## src/rtl/spi_ram_pkg.sv

```systemverilog
// rtl/spi_ram_pkg.sv - shared frame geometry, FSM encoding and byte swap for the SPI RAM link
package spi_ram_pkg;

  localparam int WORD_WIDTH  = 16;
  localparam int WORD_COUNT  = 64 * 96;
  localparam int WORD_ADDR_W = $clog2(WORD_COUNT);

  typedef enum logic [2:0] {
    IDLE,
    FETCH,
    LOAD,
    SHIFT,
    HOLD,
    GAP
  } state_t;

  // Low byte goes on the wire first; the slave applies the same swap on receive.
  function automatic logic [WORD_WIDTH-1:0] byte_swap(input logic [WORD_WIDTH-1:0] w);
    return {w[7:0], w[15:8]};
  endfunction

endpackage

```

## src/rtl/spi_sck_div.sv

```systemverilog
// rtl/spi_sck_div.sv - sck half-period divider with enable, clear and edge tick outputs
module spi_sck_div #(
  parameter int unsigned CLK_DIV = 4
) (
  input  logic clk,
  input  logic rst,
  input  logic en_i,
  input  logic clr_i,
  output logic sck_o,
  output logic rise_tick_o,
  output logic fall_tick_o
);

  localparam logic [7:0] RELOAD = 8'(CLK_DIV - 1);

  logic [7:0] cnt_q, cnt_d;
  logic       sck_q, sck_d;
  logic       tick;

  assign tick = en_i && (cnt_q == 8'd0);

  always_comb begin
    cnt_d = cnt_q;
    sck_d = sck_q;
    if (clr_i) begin
      cnt_d = RELOAD;
      sck_d = 1'b0;
    end else if (en_i) begin
      if (tick) begin
        cnt_d = RELOAD;
        sck_d = ~sck_q;
      end else begin
        cnt_d = cnt_q - 8'd1;
      end
    end
  end

  always_ff @(posedge clk) begin
    if (rst) begin
      cnt_q <= RELOAD;
      sck_q <= 1'b0;
    end else begin
      cnt_q <= cnt_d;
      sck_q <= sck_d;
    end
  end

  assign sck_o       = sck_q;
  assign rise_tick_o = tick & ~sck_q;
  assign fall_tick_o = tick & sck_q;

endmodule

```

## src/rtl/spi_ram_master.sv

```systemverilog
// rtl/spi_ram_master.sv - SPI mode-0 transmit master streaming a RAM frame of 16-bit words
// Optional SPI_RAM_MASTER_PREFETCH_EN reads the next word during the current one for a uniform sck.
module spi_ram_master
  import spi_ram_pkg::*;
#(
  parameter int unsigned CLK_DIV = 4,
  parameter int unsigned CS_GAP  = 4,
  parameter int unsigned WORDS   = WORD_COUNT
) (
  input  logic                   clk,
  input  logic                   rst,
  input  logic                   start,
  output logic                   busy,
  output logic                   done,
  output logic [WORD_ADDR_W-1:0] ram_addr,
  output logic                   ram_rd,
  input  logic [WORD_WIDTH-1:0]  ram_data,
  output logic                   sck,
  output logic                   cs,
  output logic                   mosi
);

  localparam logic [WORD_ADDR_W-1:0] LAST      = WORD_ADDR_W'(WORDS - 1);
  localparam logic [15:0]            HOLD_LOAD = 16'(CLK_DIV - 1);
  localparam logic [15:0]            GAP_LOAD  = 16'(CS_GAP - 1);

  state_t                 state_q, state_d;
  logic [WORD_ADDR_W-1:0] addr_q, addr_d;
  logic [WORD_WIDTH-1:0]  shift_q, shift_d;
  logic [3:0]             bit_q, bit_d;
  logic [15:0]            cnt_q, cnt_d;
  logic                   cs_q, cs_d;
  logic                   done_q, done_d;
  logic                   rise_tick, fall_tick;

`ifdef SPI_RAM_MASTER_PREFETCH_EN
  logic                  pf_rd_q, pf_rd_d;
  logic                  pf_cap_q, pf_cap_d;
  logic [WORD_WIDTH-1:0] hold_q, hold_d;
`else
  logic unused_rise;
  assign unused_rise = rise_tick;
`endif

  spi_sck_div #(.CLK_DIV(CLK_DIV)) u_div (
    .clk         (clk),
    .rst         (rst),
    .en_i        (state_q == SHIFT),
    .clr_i       (state_q != SHIFT),
    .sck_o       (sck),
    .rise_tick_o (rise_tick),
    .fall_tick_o (fall_tick)
  );

  always_comb begin
    state_d = state_q;
    addr_d  = addr_q;
    shift_d = shift_q;
    bit_d   = bit_q;
    cnt_d   = cnt_q;
    cs_d    = cs_q;
    done_d  = 1'b0;
`ifdef SPI_RAM_MASTER_PREFETCH_EN
    pf_rd_d  = 1'b0;
    pf_cap_d = pf_rd_q;
    hold_d   = pf_cap_q ? ram_data : hold_q;
`endif
    unique case (state_q)
      IDLE: begin
        if (start) begin
          state_d = FETCH;
          addr_d  = '0;
        end
      end
      FETCH: state_d = LOAD;
      LOAD: begin
        shift_d = byte_swap(ram_data);
        bit_d   = 4'd15;
        cs_d    = 1'b0;
        state_d = SHIFT;
      end
      SHIFT: begin
`ifdef SPI_RAM_MASTER_PREFETCH_EN
        if (rise_tick && (bit_q == 4'd15) && (addr_q != LAST)) pf_rd_d = 1'b1;
`endif
        // Data only moves on the falling edge; the slave samples on the rising one.
        if (fall_tick) begin
          if (bit_q != 4'd0) begin
            shift_d = {shift_q[14:0], 1'b0};
            bit_d   = bit_q - 4'd1;
          end else if (addr_q == LAST) begin
            state_d = HOLD;
            cnt_d   = HOLD_LOAD;
          end else begin
            addr_d = addr_q + WORD_ADDR_W'(1);
`ifdef SPI_RAM_MASTER_PREFETCH_EN
            shift_d = byte_swap(hold_q);
            bit_d   = 4'd15;
`else
            state_d = FETCH;
`endif
          end
        end
      end
      HOLD: begin
        if (cnt_q == 16'd0) begin
          cs_d    = 1'b1;
          cnt_d   = GAP_LOAD;
          shift_d = '0;
          state_d = GAP;
        end else begin
          cnt_d = cnt_q - 16'd1;
        end
      end
      GAP: begin
        if (cnt_q == 16'd0) begin
          done_d  = 1'b1;
          state_d = IDLE;
        end else begin
          cnt_d = cnt_q - 16'd1;
        end
      end
      default: state_d = IDLE;
    endcase
  end

  always_ff @(posedge clk) begin
    if (rst) begin
      state_q  <= IDLE;
      addr_q   <= '0;
      shift_q  <= '0;
      bit_q    <= '0;
      cnt_q    <= '0;
      cs_q     <= 1'b1;
      done_q   <= 1'b0;
`ifdef SPI_RAM_MASTER_PREFETCH_EN
      pf_rd_q  <= 1'b0;
      pf_cap_q <= 1'b0;
      hold_q   <= '0;
`endif
    end else begin
      state_q  <= state_d;
      addr_q   <= addr_d;
      shift_q  <= shift_d;
      bit_q    <= bit_d;
      cnt_q    <= cnt_d;
      cs_q     <= cs_d;
      done_q   <= done_d;
`ifdef SPI_RAM_MASTER_PREFETCH_EN
      pf_rd_q  <= pf_rd_d;
      pf_cap_q <= pf_cap_d;
      hold_q   <= hold_d;
`endif
    end
  end

`ifdef SPI_RAM_MASTER_PREFETCH_EN
  assign ram_rd   = (state_q == FETCH) | pf_rd_q;
  assign ram_addr = pf_rd_q ? (addr_q + WORD_ADDR_W'(1)) : addr_q;
`else
  assign ram_rd   = (state_q == FETCH);
  assign ram_addr = addr_q;
`endif

  assign busy = (state_q != IDLE);
  assign done = done_q;
  assign cs   = cs_q;
  assign mosi = shift_q[15];

endmodule

```

## config.mk

```make
export PLATFORM = ihp-sg13g2
export DESIGN_NAME = spi_ram_master
export DESIGN_NICKNAME = d
export VERILOG_FILES = /design/src/rtl/spi_ram_pkg.sv /design/src/rtl/spi_sck_div.sv /design/src/rtl/spi_ram_master.sv
export SDC_FILE = /design/constraint.sdc
export NUM_CORES = 1
export LEC_CHECK = 0
export ABC_AREA = 0
export BUFFER_PORTS_ARGS = -buffer_cell sg13g2_buf_2
export CAP_MARGIN = 20
export CORE_MARGIN = 24
export CORE_UTILIZATION = 45
export DETAILED_ROUTE_END_ITERATION = 16
export SETUP_SLACK_MARGIN = 0.4
export SYNTH_ARGS = -nofsm -noshare
export SYNTH_HDL_FRONTEND = slang
export SYNTH_SLANG_ARGS = --single-unit
export TNS_END_PERCENT = 1
```

## constraint.sdc

```tcl
create_clock -name clk -period 1.5 [get_ports clk]
set_input_delay 0.15 -clock clk [delete_from_list [all_inputs] [get_ports clk]]
set_output_delay 0.15 -clock clk [all_outputs]
set_load 0.005 [all_outputs]
```

==> results.yml, run 1 <==
min_path:
  min_path_type: "in -> reg"
yosys:
  synthSimpleGateAreaFrac: 0.298
  syn_avg_cell_area_um2: 16.6
  seq_area_frac_synth: 0.445
  yosys.cell_types.count: 35
  synth.most_common_cell: "dfrbpq_1"
  yosysTopAreaCellShare: 0.445
  synth_ff_type: "dfrbpq_1"
  synthMuxAreaShare: 0.0392
  synth_top_cell_by_area: "dfrbpq_1"
  synth_compound_area_frac: 0.123
  postSynthCellCount: 417
  synth_comb_area_leader: "simple AND/OR/NAND/NOR gates"
  ys_top_cells_by_area: "dfrbpq_1, a221oi_1, nor4_2"
  synthXorXnorAreaFrac: 0.0125
  netlist_area_mm2: 0.00694
  ys_ff_latch: 63
  ys_warn_count: 1
  synth_common_cells: "dfrbpq_1, nor2_1, nor3_1, a221oi_1, a21oi_1"
die:
  fp.dieW_um: 172
  dieArea_mm2: 0.0296
  die_h_um: 172
  tapCellCount: 0
  num_io_pins: 38
  start_util: 0.463
  core_area_mm2: 0.0150
  num_rows: 32
setup_path:
  critPathMaxFanout: 8
  crit_arrival_ns: 1.51
  worstPathCellList: "nor4_2 > and4_2 > nor2_2 > buf_8 > nor4_2 > mux2_1"
  cpPeakStageDelay_ns: 0.25
  worstSetupPathType: "reg -> reg"
  worstPathRequired_ns: 1.72
  crit_family: "simple AND/OR/NAND/NOR gates"
  cpMaxStageDelayCell: "and4_2"
  cp.buffers_inverters: 1
  cp-end-kind: "register"
  cpMostUsedCell: "nor4_2"
  crit_path_start_kind: "register"
route:
  routed_wl_mm: 13.2
  wl_metal4_um: 259
  wl_per_cell_um: 22.5
  viasPerCell: 5.84
  drtIter0Drc: 130
  vias: 3440
  wl_metal2_mm: 7.49
  drc: 0
  dr_wl_metal3_mm: 5.48
  drtAntennaViolNets: 0
  first_pass_iters: 6
layout:
  layout.nets: 609
  diodes: 0
  synthToLayoutAreaGrowth_pct: 24.5
  layout.cells.non_filler: 589
  post-route-util: 0.577
  drive_gt1_frac: 0.229
global_routing:
  grt_max_degree: 17
  grt.total_usage: 0.0620
  grt_pass1_vias: 3442
  grt_first_pass_wirelength_mm: 21.0
  antenna_found_initial: 0
  grt_overflow_total: 0
clocking:
  clk_pin_slew_ns: 0.03
  cts_root_buf: "buf_4"
  cts_tree: "built"
  numClockSinks: 63
  numCtsBuffers: 17
  cts_buffer_depth: 2
  htreeDepth: 4
  clk_latency_ns: 0.34
sta:
  drv_fanout: 1
  rsz0062_at_grt: "true"
  drv_slew: 0
  hold_viol: 0
  worstMarginPinSlew_ns: 0.248
  setup_ws_ns: 0.214
  max-slew-margin-rel: 0.901
  fin_tns_setup_ns: 0
  setup_viol: 0
  final.setup_skew_ns: 0.0126
  fmax_mhz: 777
  post-route-period-util: 0.857
  fin_crit_ns: 1.29
placement:
  dpl.hpwl_mm: 9.73
  dp_slack_ns: 0.0407
  placed_cells: 533
  io_buffers: 37
  gp_congestion: 0.470
outcome:
  status: "complete, but fails checks"
  violations: "fanout limit"
pwr:
  p_leak_uw: 0.436
  p_total_uw: 4100
  power_density_mw_per_mm2: 475
  ir_drop_mv: 4.68
run:
  maxCapViolCount: 0
==> state kept, by name, summed over array words and instances (netlist names) <==
name	count
cs	1
bit_q	4
ram_addr	13
done	1
u_div.sck_o	1
state_q	3
u_div.cnt_q	8
shift_q	16
cnt_q	16
==> per-stage QoR <==
step,instance area (µm²),hold slack [ns]
2_1_floorplan,7390,0.265
3_3_place_gp,7680,0.286
3_5_place_dp,7680,0.294
4_1_cts,8420,0.0241
5_1_grt,8640,0.00724
6_report,8640,0.0354
==> layout by cell type, fill, tap and decap left out, drive strengths merged, types with 5 or more instances in the layout <==
cell type / count
xnor2: 5
inv: 23
nor4: 33
nand3: 13
nand2: 24
buf: 137
dfrbpq: 63
nor2: 40
tiehi: 63
nor3: 33
and2: 13
dlygate4sd3: 5
a221oi: 29
o21ai: 19
nor2b: 19
mux2: 15
a21oi: 25
==> report_power, final <==
part / total [µW] / switching (µW) / internal [µW]
Clock: 1280 / 472 / 805
Combinational: 408 / 231 / 177
Sequential: 2420 / 40.2 / 2380
==> per-layer routing <==
layer | GRT usage | share of wire | up-vias
Metal4 | 0 | 0.020 | 0
Metal5 | 0 | 0 | -
Metal3 | 0.0950 | 0.41 | 63
Metal1 | - | - | 1843
Metal2 | 0.160 | 0.57 | 1534
==> cell type report <==
class	count	area, µm²
Fill cell	834	6340
Clock inverter	1	5.44
Inverter	22	120
Sequential cell	63	3110
Tie cell	63	457
Clock buffer	17	392
Timing Repair Buffer	125	1160
Multi-Input combinational cell	298	3400
==> cell families after synthesis <==
group	count (synthesis)
other	1
xor gates and xnor gates	6
AOI/OAI and AO/OA	75
DFF	63
buffers and inverters	55
and+or+nand+nor	202
muxes	15
==> worst paths after layout <==
| check | from | end | slack (ns) | depth (start not counted) |
|---|---|---|---|---|
| worst max register to register | bit_q[3] | ram_addr[1] | 0.21 | 6 |
| worst max-delay path | bit_q[3] | ram_addr[1] | 0.21 | 6 |
| worst min register to register | u_div.cnt_q[7] | u_div.cnt_q[7] | 0.29 | 2 |
| worst min-delay path | rst | bit_q[3] | 0.04 | 2 |
==> repair_timing <==
item / in CTS / in global routing
hold buffers: 1 / 4
pin swaps: 19 / 17
setup buffers: 21 / 12
gates cloned: 0 / 0
resized for setup: 36 / 19
hold endpoints to repair: 1 / 4
setup endpoints to repair: 61 / 61
Note: power is estimated with default switching activity, not from simulation.
==> run 2: changes to the inputs <==
CELL_PAD_IN_SITES_DETAIL_PLACEMENT = 1   (was not set)
CELL_PAD_IN_SITES_GLOBAL_PLACEMENT = 1   (was not set)
PLACE_DENSITY_LB_ADDON = 0.1   (was not set)
SETUP_SLACK_MARGIN = not set   (was 0.4)
==> results.yml, run 2 (synthesized netlist as in run 1, its figures left out) <==
global_routing:
  antenna_found_initial: 0
  grt_first_pass_wirelength_mm: 22.9
  grt_util_metal2: 0.165
  use_metal3: 0.106
  grt_overflow_total: 0
  grt_use_metal4: 0.00108
  grt_max_degree: 17
  grt_pass1_vias: 3650
  grt.total_usage: 0.0662
  top_usage_layer: "Metal2"
die:
  dieArea_mm2: 0.0296
  num_io_pins: 38
  fp.dieW_um: 172
  core_area_mm2: 0.0150
  tapCellCount: 0
  die_h_um: 172
  start_util: 0.463
  num_rows: 32
route:
  wl_per_cell_um: 25.0
  drtIter0Drc: 209
  first_pass_iters: 4
  viasPerCell: 5.98
  drc: 0
  vias: 3326
  routed_wl_mm: 13.9
  drtAntennaViolNets: 0
clocking:
  htreeDepth: 4
  cts_tree: "built"
  numCtsBuffers: 17
  clk_pin_slew_ns: 0.03
  clk_latency_ns: 0.33
  numClockSinks: 63
  cts_buffer_depth: 2
  cts_root_buf: "buf_4"
pwr:
  power_switching_uw: 739
  power_density_mw_per_mm2: 499
  combPwrFrac: 0.092
  p_sw_frac: 0.182
  clockPowerShare: 0.314
  p_total_uw: 4070
  ir_drop_mv: 6.54
  p_leak_uw: 0.413
  intPower_uw: 3330
  seqPwrFrac: 0.593
setup_path:
  cp-end-kind: "register"
  worstPathRequired_ns: 1.69
  r2r_end: "cnt_q[5]"
  crit_arrival_ns: 1.58
  rrSetupSlack_ns: 0.11
  worstSetupPathType: "reg -> reg"
  crit_path_start_kind: "register"
  reg2regPathDepth: 7
  critPathMaxFanout: 7
  r2r_start: "bit_q[0]"
min_path:
  hold_path_end: "shift_q[0]"
  whs_path_depth: 3
  min_path_type: "in -> reg"
  hp-start: "ram_data[8]"
sta:
  final.setup_skew_ns: 0.00616
  worstMarginPinSlew_ns: 0.288
  fmax_mhz: 720
  drv_slew: 0
  hold_viol: 0
  setup_ws_ns: 0.111
  fin_crit_ns: 1.39
  post-route-period-util: 0.926
  setup_viol: 0
  drv_fanout: 1
  max-slew-margin-rel: 0.885
outcome:
  violations: "fanout limit"
  status: "complete, but fails checks"
placement:
  dp_slack_ns: 0.00683
  gp_congestion: 0.469
  dpl.hpwl_mm: 10.9
  io_buffers: 37
layout:
  layout.nets: 576
  synthToLayoutAreaGrowth_pct: 17.6
  diodes: 0
  mostFrequentLayoutCell: "tiehi"
  layout_common_cells: "tiehi, dfrbpq_1, buf_2"
  nFillCells: 1030
  drive_gt1_frac: 0.169
run:
  maxCapViolCount: 0
## run 2: metal layers
metal   wire [µm]  up-vias
Metal2       7650     1508
Metal5          0        -
Metal3       6040       48
Metal1          -     1770
Metal4        222        0
## run 2: repair_timing
| action | 4_1_cts | 5_1_grt |
|---|---|---|
| resized for setup | 0 | 6 |
| endpoints found under the setup margin | 0 | 26 |
| hold buffers | 1 | 0 |
| endpoints found under the hold margin | 2 | 0 |
| setup buffers | 0 | 2 |
## run 2: how the worst max path moves through the flow
stage / from / to / slack [ns] / cells after the start
2_1_floorplan: bit_q[0] / ram_addr[7] / 0.23 / 7
3_3_place_gp: u_div.cnt_q[3] / shift_q[7] / 0.06 / 7
3_5_place_dp: cnt_q[0] / shift_q[7] / 0.007 / 7
4_1_cts: cnt_q[0] / shift_q[7] / 0.01 / 7
5_1_grt: bit_q[0] / shift_q[12] / -0.02 / 7
6_report: bit_q[0] / cnt_q[5] / 0.11 / 7
## run 2: metrics by stage
| step | TNS, ns | std cells | hold WS [ns] | instance area [µm²] | utilization |
|---|---|---|---|---|---|
| 4_1_cts | 0 | 554 | 0.00496 | 8110 | 0.541 |
| 5_1_grt | -0.0437 | 556 | 0.0102 | 8160 | 0.545 |
| 2_1_floorplan | 0 | 479 | 0.265 | 7390 | - |
| 6_report | 0 | 556 | 0.0261 | 8160 | 0.545 |
| 3_3_place_gp | 0 | 535 | 0.287 | 7700 | 0.514 |
| 3_5_place_dp | 0 | 535 | 0.295 | 7700 | 0.514 |
## run 2: worst max-delay path, stage by stage (launching register included)
cell	delay [ns]
dfrbpq_2	0.21
nor4_2	0.26
and4_1	0.23
nor2_2	0.07
buf_4	0.11
buf_1	0.12
nor3_1	0.13
a221oi_1	0.11
## run 2: power groups by stage
| stage | logic, µW | registers [µW] | clock network (µW) |
|---|---|---|---|
| after floorplan | 276 | 2420 | 0 |
| after global placement | 352 | 2430 | 0 |
| after detailed placement | 364 | 2440 | 0 |
| after CTS | 367 | 2410 | 1320 |
| after global routing | 425 | 2420 | 1390 |
| final | 375 | 2410 | 1280 |
## run 2: final cells by class
cell class | count | area, µm² | share of cell area
inverter | 22 | 120 | 0.0147
timing repair buffer | 92 | 789 | 0.0967
clock buffer | 17 | 392 | 0.0480
sequential | 63 | 3090 | 0.378
tie | 63 | 457 | 0.0560
multi-input combinational | 298 | 3310 | 0.405
clock inverter | 1 | 5.44 | 0.000667
